### config.mk
export PLATFORM = asap7
export DESIGN_NAME = mul_seq_flat
export DESIGN_NICKNAME = d
export VERILOG_FILES = /design/src/rtl/mul_pkg.sv /design/src/rtl/mul_if.sv /design/src/rtl/mul_dp.sv /design/src/rtl/mul_seq.sv /design/src/flat_wrapper.sv
export SDC_FILE = /design/constraint.sdc
export NUM_CORES = 1
export LEC_CHECK = 0
export BUFFER_PORTS_ARGS = -buffer_cell BUFx4_ASAP7_75t_R
export CAP_MARGIN = 20
export CORE_MARGIN = 1
export CORE_UTILIZATION = 43
export CORNER = TC
export CTS_CLUSTER_SIZE = 24
export DETAILED_ROUTE_END_ITERATION = 10
export PLACE_DENSITY = 0.68
export SLEW_MARGIN = 20
export SYNTH_ARGS = -nofsm -noshare
export SYNTH_HDL_FRONTEND = slang
export SYNTH_SLANG_ARGS = --single-unit
### constraint.sdc
# times in ps, capacitances in fF
create_clock -name clk -period 1549 [get_ports clk]
set_input_delay 464.7 -clock clk [delete_from_list [all_inputs] [get_ports clk]]
set_output_delay 464.7 -clock clk [all_outputs]
set_load 10 [all_outputs]
### src/rtl/mul_pkg.sv
// Shared encodings for the iterative multiplier: M-extension op codes and the
// sequencer states, plus helpers deciding which operands are signed.
package mul_pkg;

  typedef enum logic [1:0] {
    OP_MUL    = 2'b00,
    OP_MULH   = 2'b01,
    OP_MULHSU = 2'b10,
    OP_MULHU  = 2'b11
  } op_e;

  typedef enum logic [1:0] {
    IDLE = 2'b00,
    RUN  = 2'b01,
    SIGN = 2'b10,
    DONE = 2'b11
  } state_e;

  function automatic logic a_is_signed(op_e op);
    return (op == OP_MULH) || (op == OP_MULHSU);
  endfunction

  function automatic logic b_is_signed(op_e op);
    return (op == OP_MULH);
  endfunction

endpackage

### src/rtl/mul_if.sv
// Request/response bundle between the EX stage and the multiplier sequencer.
interface mul_if #(
  parameter int XLEN = 32
);
  logic            start;
  logic [1:0]      op;
  logic [XLEN-1:0] a;
  logic [XLEN-1:0] b;
  logic            flush;
  logic            busy;
  logic            stall;
  logic            done;
  logic [XLEN-1:0] result;

  modport master (
    output start, op, a, b, flush,
    input  busy, stall, done, result
  );

  modport slave (
    input  start, op, a, b, flush,
    output busy, stall, done, result
  );
endinterface

### src/rtl/mul_dp.sv
// Multiplier datapath: operand magnitude capture, radix-2 shift-add
// accumulation over a 2*XLEN product register, final sign fix and half select.
module mul_dp
  import mul_pkg::*;
#(
  parameter int XLEN = 32
) (
  input  logic            clk,
  input  logic            rst_n,
  input  logic            i_load,
  input  logic            i_step,
  input  logic            i_fix,
  input  op_e             i_op,
  input  logic [XLEN-1:0] i_a,
  input  logic [XLEN-1:0] i_b,
  output logic [XLEN-1:0] o_result
);

  logic [XLEN-1:0]   r_mcand;
  logic [2*XLEN-1:0] r_prod;
  logic              r_neg;
  logic              r_lo_sel;
  logic [XLEN-1:0]   r_result;

  logic              w_a_neg;
  logic              w_b_neg;
  logic [XLEN-1:0]   w_a_mag;
  logic [XLEN-1:0]   w_b_mag;
  logic [XLEN:0]     w_sum;
  logic [2*XLEN-1:0] w_shifted;
  logic [2*XLEN-1:0] w_fixed;

  always_comb begin
    w_a_neg = a_is_signed(i_op) & i_a[XLEN-1];
    w_b_neg = b_is_signed(i_op) & i_b[XLEN-1];
    // Negating the most negative value wraps back to itself, which is the
    // correct unsigned magnitude.
    w_a_mag = w_a_neg ? -i_a : i_a;
    w_b_mag = w_b_neg ? -i_b : i_b;
    // Multiplier sits in the low half and is consumed LSB-first as the
    // partial sum shifts in from the top, carry included.
    w_sum     = {1'b0, r_prod[2*XLEN-1:XLEN]} + (r_prod[0] ? {1'b0, r_mcand} : '0);
    w_shifted = {w_sum, r_prod[XLEN-1:1]};
    w_fixed   = r_neg ? -r_prod : r_prod;
  end

  always_ff @(posedge clk or negedge rst_n) begin
    if (!rst_n) begin
      r_mcand  <= '0;
      r_prod   <= '0;
      r_neg    <= 1'b0;
      r_lo_sel <= 1'b0;
      r_result <= '0;
    end else if (i_load) begin
      r_mcand  <= w_a_mag;
      r_prod   <= {{XLEN{1'b0}}, w_b_mag};
      r_neg    <= w_a_neg ^ w_b_neg;
      r_lo_sel <= (i_op == OP_MUL);
    end else if (i_step) begin
      r_prod <= w_shifted;
    end else if (i_fix) begin
      r_prod   <= w_fixed;
      r_result <= r_lo_sel ? w_fixed[XLEN-1:0] : w_fixed[2*XLEN-1:XLEN];
    end
  end

  assign o_result = r_result;

endmodule

### src/rtl/mul_seq.sv
// Multi-cycle multiply sequencer for the EX stage: owns the FSM, iteration
// counter and pipeline stall/done handshake; arithmetic lives in mul_dp.
module mul_seq
  import mul_pkg::*;
#(
  parameter int XLEN = 32
) (
  input  logic clk,
  input  logic rst_n,
  mul_if.slave bus
);

  localparam int              CNT_W    = $clog2(XLEN);
  localparam logic [CNT_W-1:0] CNT_LAST = CNT_W'(XLEN - 1);

  state_e           r_state;
  logic [CNT_W-1:0] r_cnt;
  logic             r_done;

  logic w_load;
  logic w_step;
  logic w_fix;

  assign w_load = (r_state == IDLE) && bus.start && !bus.flush;
  assign w_step = (r_state == RUN)  && !bus.flush;
  assign w_fix  = (r_state == SIGN) && !bus.flush;

  // Stall drops in DONE so EX advances and captures the result that cycle.
  assign bus.stall = w_load || (r_state == RUN) || (r_state == SIGN);
  assign bus.busy  = (r_state != IDLE);
  assign bus.done  = r_done;

  always_ff @(posedge clk or negedge rst_n) begin
    if (!rst_n) begin
      r_state <= IDLE;
      r_cnt   <= '0;
      r_done  <= 1'b0;
    end else begin
      r_done <= 1'b0;
      case (r_state)
        IDLE: begin
          if (w_load) begin
            r_state <= RUN;
            r_cnt   <= '0;
          end
        end
        RUN: begin
          if (bus.flush) begin
            r_state <= IDLE;
          end else if (r_cnt == CNT_LAST) begin
            r_state <= SIGN;
          end else begin
            r_cnt <= r_cnt + 1'b1;
          end
        end
        SIGN: begin
          if (bus.flush) begin
            r_state <= IDLE;
          end else begin
            r_state <= DONE;
            r_done  <= 1'b1;
          end
        end
        DONE:    r_state <= IDLE;
        default: r_state <= IDLE;
      endcase
    end
  end

  mul_dp #(
    .XLEN(XLEN)
  ) u_dp (
    .clk      (clk),
    .rst_n    (rst_n),
    .i_load   (w_load),
    .i_step   (w_step),
    .i_fix    (w_fix),
    .i_op     (op_e'(bus.op)),
    .i_a      (bus.a),
    .i_b      (bus.b),
    .o_result (bus.result)
  );

endmodule

### src/flat_wrapper.sv
// flat-port wrapper written by rule: the top's interface ports become plain ports
module mul_seq_flat import mul_pkg::*;
#(
  parameter int XLEN = 32
)
  (clk, rst_n, bus_start, bus_op, bus_a, bus_b, bus_flush, bus_busy, bus_stall, bus_done, bus_result);
  mul_if #(.XLEN(XLEN)) bus_i ();
  input  logic clk;
  input  logic rst_n;
  input wire logic [$bits(bus_i.start)-1:0] bus_start;
  input wire logic [$bits(bus_i.op)-1:0] bus_op;
  input wire logic [$bits(bus_i.a)-1:0] bus_a;
  input wire logic [$bits(bus_i.b)-1:0] bus_b;
  input wire logic [$bits(bus_i.flush)-1:0] bus_flush;
  output wire logic [$bits(bus_i.busy)-1:0] bus_busy;
  output wire logic [$bits(bus_i.stall)-1:0] bus_stall;
  output wire logic [$bits(bus_i.done)-1:0] bus_done;
  output wire logic [$bits(bus_i.result)-1:0] bus_result;
  assign bus_i.start = bus_start;
  assign bus_i.op = bus_op;
  assign bus_i.a = bus_a;
  assign bus_i.b = bus_b;
  assign bus_i.flush = bus_flush;
  assign bus_busy = bus_i.busy;
  assign bus_stall = bus_i.stall;
  assign bus_done = bus_i.done;
  assign bus_result = bus_i.result;
  mul_seq #(.XLEN(XLEN)) u_core (.clk(clk), .rst_n(rst_n), .bus(bus_i));
endmodule
After elaboration in Yosys (flattened, before gate mapping)

Index checks and enable logic that the tools add are counted.

Bits in read-only memories: 0
Register bits after elaboration: 138
Word-level logic and storage cells: 63
Output and inout port bits: 35
RAM bits: 0
Memories: 0
Bits in latches: 0

Shifts and indexed selects: 0
$add $sub $neg: 5
Equality and inequality tests: 10
Bitwise gates (word level): 5
Divide/modulo/power cells: 0
Multipliers: 0
$lt $le $gt $ge: 0
Mux-type cells: 19
Reduce and logical (&&, ||, !) cells: 16

Operators with widths:

| operator                                      | count |
|---|---|
| 2-to-1 mux 64 bit                             | 4 |
| 2-to-1 mux 32 bit                             | 4 |
| negation 32 bit                               | 2 |
| negation 64 bit                               | 1 |
| adder 32 x 32 -> 33 bit                       | 1 |
| 2-to-1 mux 5 bit                              | 3 |
| case mux 5 bit (2 select lines)               | 1 |
| 2-to-1 mux 2 bit                              | 4 |
| case mux 2 bit (4 select lines)               | 1 |
| == test 2 bit, second input constant          | 3 |
| adder 5 x 1 -> 5 bit, second input constant   | 1 |
| == test 5 bit, second input constant          | 1 |
| == test 2 x 1 -> 1 bit, second input constant | 2 |
| logical AND 1 bit                             | 4 |
| logical NOT 2 bit                             | 2 |
| inequality test 2 bit, second input constant  | 2 |
| AND reduction 4 bit                           | 1 |
| nonzero test 2 bit                            | 2 |
| logical OR 1 bit                              | 3 |
| inequality test 3 bit, second input constant  | 1 |
| AND reduction 3 bit                           | 1 |
| nonzero test 3 bit                            | 1 |
| bitwise AND 1 bit                             | 2 |
| 2-to-1 mux 1 bit                              | 2 |
| other kinds (5)                               | 6 |

Logic depth before layout (Yosys ltp)

Depth after elaboration: 5
Depth in mapped cells: 17
Depth with buffers taken out: 11

By module

A second synthesis with hierarchy kept.

Cell total of the unflattened synthesis: 1538
Area total of the unflattened synthesis: 197.180 um^2

By module, submodules not included:

| module  | instances | sequential area each (um^2) | cells each | area each (um^2) |
|---|---|---|---|---|
| mul_dp  | 1         | 49.280                      | 1485       | 190.167 |
| mul_seq | 1         | 3.033                       | 53         | 7.013 |

Least setup slack after synthesis

No wires, ideal clock.

Path type: in2out
Start point: input bus_flush
End point: output bus_stall
Arrival time: 534.2 ps
Required time: 1084.3 ps
Slack: 550.1 ps
Cell stages on the path: 3
Cells stage by stage: INVx1 AO21x1 OA21x2

Cells in the longest elaborated chain, start to end: 4

Ends and longest elaborated chain:

| item                           | RTL line           | text |
|---|---|---|
| from (decl)                    | flat_wrapper.sv:14 | `input wire logic [$bits(bus_i.flush)-1:0] bus_flush;` |
| logical NOT 1 bit              | mul_seq.sv:24      | `assign w_load = (r_state == IDLE) && bus.start && !bus.flush;` |
| logical AND 1 bit              | mul_seq.sv:24      |  |
| logical OR 1 bit (2 in series) | mul_seq.sv:29      | `assign bus.stall = w_load \|\| (r_state == RUN) \|\| (r_state == SIGN);` |
| to (decl)                      | flat_wrapper.sv:16 | `output wire logic [$bits(bus_i.stall)-1:0] bus_stall;` |

Every way passes these cells.

Worst setup path in the final report

Ends and elaborated chain as after synthesis.

==> flow_metrics.tcl <==
set metrics [dict create \
    yosys.area.top_type_share_pct 26.2 \
    synth-seq-cells 138 \
    clk-insertion-delay-late_ps 84 \
    flow.area_growth_from_synthesis_pct 10.7 \
    floorplan.die.height_um 23.5 \
    die_area_um2 554 \
    hold-path-cell-count 1 \
    nets 1766 \
    nFillCells 2412 \
    crit_path_max_incr_delay_ps 34 \
    postcts_resize_cnt 0 \
    detailedPlacementHpwl_mm 3.61 \
    synth_xor_area_share_pct 15.1 \
    finalSetupViolations 0 \
    synth_simple_gate_area_share_pct 22.6 \
    p_leak_nw 167 \
    vdd.ir_drop.worst_mv 1.96 \
    fin_worst_skew_ps 9.52 \
    post-cts-setup-buffers 0 \
    layout-drive-gt1-share_pct 40.9 \
    routed_wl_mm 4.93 \
    synthAdderAreaFrac_pct 1.68 \
    cts_htree_levels 4 \
    groute.usage.overall_pct 10.6 \
    timing.final.ws_setup_ps 503 \
    critical_path.cell_chain "BUFx4 -> INVx1 -> AO21x1 -> OA21x2 -> BUFx4" \
    clockRootBuffer "BUFx8_ASAP7_75t_R" \
    power_density_over_the_cells_nw_per_um2 4980 \
    most_repeated_cell_in_the_gate_level_netlist_after_synthesis "XNOR2x2_ASAP7_75t_R" \
    clock_sinks 138 \
    grt_start_max_net_pins 99 \
    cts_made_buffers 17 \
    cp_data_arrival_time_ps 581 \
    synth_compound_gate_area_share_pct 27.2 \
    design.core.area_um2 458 \
    dr_wl_m3_mm 2.45 \
    global_route.overflow_total 0 \
    drt-vias-per-instance 8.30 \
    gp_congestion 0.582 \
    path_common_cell "BUFx4_ASAP7_75t_R" \
    design_area_um2 221 \
    rr_worst_depth 13 \
    initial_utilization_pct 43.5 \
    outcome "complete, no violations" \
    ant_nets 0 \
    slew_at_the_pin_closest_to_its_max_slew_limit_ps 233 \
    ys_async_sr_fraction_pct 100 \
    numPortBuffers 104 \
    route.vias.total 15500 \
    timing.final.crit_share_pct 67.5 \
    unrepaired_setup_endpoints_after_global_routing "no" \
    grt_pass1_wl_mm 7.56 \
    routedLengthm2_mm 1.85 \
    worst_path_dominant_cell_family "buffers and inverters" \
    place_ws_ps 504 \
    clock.fmax_mhz 956 \
    die_width_um 23.5 \
    path_class "in2out" \
    report.final.slew_viol_count 0 \
    drt_first_iter_violations 381 \
    hold_violations 0 \
    wp_buf_inv 3 \
    grt_pass1_vias 13900 \
    synth_flop_cell "DFFASRHQNx1_ASAP7_75t_R" \
    routed_wire_length_per_instance_um 2.64 \
    worstHoldPathType "reg2reg" \
    remaining_drc_errors 0 \
    cts_tree "built" \
    synthCells 1549 \
    antenna-diode-count 0 \
    layout_min_cycle_time_ps 1046 \
    synthTopCellsByArea "DFFASRHQNx1_ASAP7_75t_R, XNOR2x2_ASAP7_75t_R, OA21x2_ASAP7_75t_R" \
    synth.distinct_cells 41 \
    placementRows 79 \
    holdBufCountCts 0 \
    clock_input_transition_at_the_sequential_cells_of_the_worst_setup_and_hold_paths_ps 12 \
    cts_max_path_buffers 2 \
    synth_area_um2 199 \
    path_max_fanout 5 \
    finalCoreUtilization_pct 48.1 \
    cap_viol_max_count 0 \
    synth_top_cell_by_area "DFFASRHQNx1_ASAP7_75t_R" \
    m4_length_um 507 \
    slew_margin_rel_pct 27.3 \
    num_io_pins 105 \
    setup-tns-final_ps 0 \
    ys_top_cells_by_count "XNOR2x2_ASAP7_75t_R, DFFASRHQNx1_ASAP7_75t_R, AO21x1_ASAP7_75t_R" \
    crit_cells 5 \
    critPathLaunchType "input port" \
    synth.yosys.seq_area_share_pct 26.2 \
    yosysWarningCount 1 \
    total_power_mw 1.10 \
    synth_area_per_cell_um2 0.129 \
    synth_comb_area_leader "compound AO/OA/AOI/OAI gates" \
    worst-endpoint-required_ps 1084 \
    critical_path.endpoint_type "output pin" \
    detailed_place.area_um2 212 \
    crit_slowest_cell "BUFx4_ASAP7_75t_R" \
    dr.pass1.iters 4 \
]
cell usage in the layout, fill, tap and decap left out, types with 13 or more instances in the layout:
cell	synthesis	final
MAJx2_ASAP7_75t_R	24	24
OR3x1_ASAP7_75t_R	60	60
OAI21x1_ASAP7_75t_R	33	33
OR5x1_ASAP7_75t_R	24	24
BUFx4_ASAP7_75t_R	0	104
OR2x2_ASAP7_75t_R	76	76
OR4x1_ASAP7_75t_R	33	33
AND2x2_ASAP7_75t_R	59	59
TIEHIx1_ASAP7_75t_R	1	138
OA211x2_ASAP7_75t_R	42	42
AND4x1_ASAP7_75t_R	32	32
OA21x2_ASAP7_75t_R	116	116
AO221x1_ASAP7_75t_R	13	13
BUFx16f_ASAP7_75t_R	0	17
XOR2x2_ASAP7_75t_R	39	39
AO21x1_ASAP7_75t_R	133	133
INVx1_ASAP7_75t_R	107	106
NOR2x1_ASAP7_75t_R	46	46
AND3x1_ASAP7_75t_R	58	58
AOI21x1_ASAP7_75t_R	59	59
AO222x2_ASAP7_75t_R	18	18
DFFASRHQNx1_ASAP7_75t_R	138	138
XNOR2x2_ASAP7_75t_R	149	149
NAND2x1_ASAP7_75t_R	76	76
sequential cells by signal (all words and copies together), names as in the netlist:
| register | count |
|---|---|
| u_core.u_dp.r_lo_sel | 1 |
| u_core.u_dp.o_result | 32 |
| u_core.bus.done | 1 |
| u_core.r_state | 2 |
| u_core.u_dp.r_mcand | 32 |
| u_core.u_dp.r_prod | 64 |
| u_core.u_dp.r_neg | 1 |
| u_core.r_cnt | 5 |
cell families (layout without fill, tap and decap cells):
family                     after synthesis  count (layout)
buffers and inverters                  236             258
other                                    1             138
adders and majority gates               25              25
DFF                                    138             138
AOI/OAI and AO/OA                      476             476
xor gates and xnor gates               188             188
and+or+nand+nor                        485             485
report_power, final:
| part | leakage, nW | internal [mW] | total [mW] | switching, mW |
|---|---|---|---|---|
| Clock | 11.6 | 0.0972 | 0.148 | 0.0510 |
| Combinational | 131 | 0.352 | 0.681 | 0.329 |
| Sequential | 24.6 | 0.173 | 0.271 | 0.0974 |
cell type report:
| class | instances | area [um^2] | area share (%) |
|---|---|---|---|
| multi-input cells | 1174 | 133 | 60.2 |
| flip-flops and latches | 138 | 52.3 | 23.7 |
| repair buffers | 119 | 12.7 | 5.75 |
| clock buffers | 26 | 7.06 | 3.20 |
| tie cells | 138 | 6.04 | 2.73 |
| inverters | 107 | 4.69 | 2.13 |
| well taps | 158 | 4.61 | 2.09 |
| clock inverters | 6 | 0.525 | 0.238 |
metrics by stage:
| step | hold WS, ps | instances |
|---|---|---|
| 2_1_floorplan | 56.0 | 1686 |
| 3_3_place_gp | 58.0 | 1832 |
| 3_5_place_dp | 58.7 | 1832 |
| 4_1_cts | 58.4 | 1864 |
| 5_1_grt | 60.3 | 1866 |
| 6_report | 58.1 | 1866 |
final timing paths:
path / from / endpoint / slack [ps]
max in group asynchronous: rst_n / u_core.u_dp.o_result[25] / 1036
hold / removal: u_core.u_dp.o_result[18] / u_core.u_dp.o_result[18] / 58
min in group asynchronous: rst_n / u_core.u_dp.r_prod[20] / 383
setup reg to reg: u_core.u_dp.r_prod[0] / u_core.u_dp.r_prod[57] / 910
hold reg to reg: u_core.u_dp.o_result[18] / u_core.u_dp.o_result[18] / 58
setup / recovery: bus_flush / bus_stall / 503
metal layers:
metal	part of all wire (%)	GRT usage [%]	vias to the layer above
M7	0	0	-
M6	0	0	2
M5	2.5	2.23	2
M4	10	2.82	99
M3	50	21.5	1003
M2	38	25.1	8735
M1	-	-	5643
No activity file was read; power rests on OpenSTA's default activity.
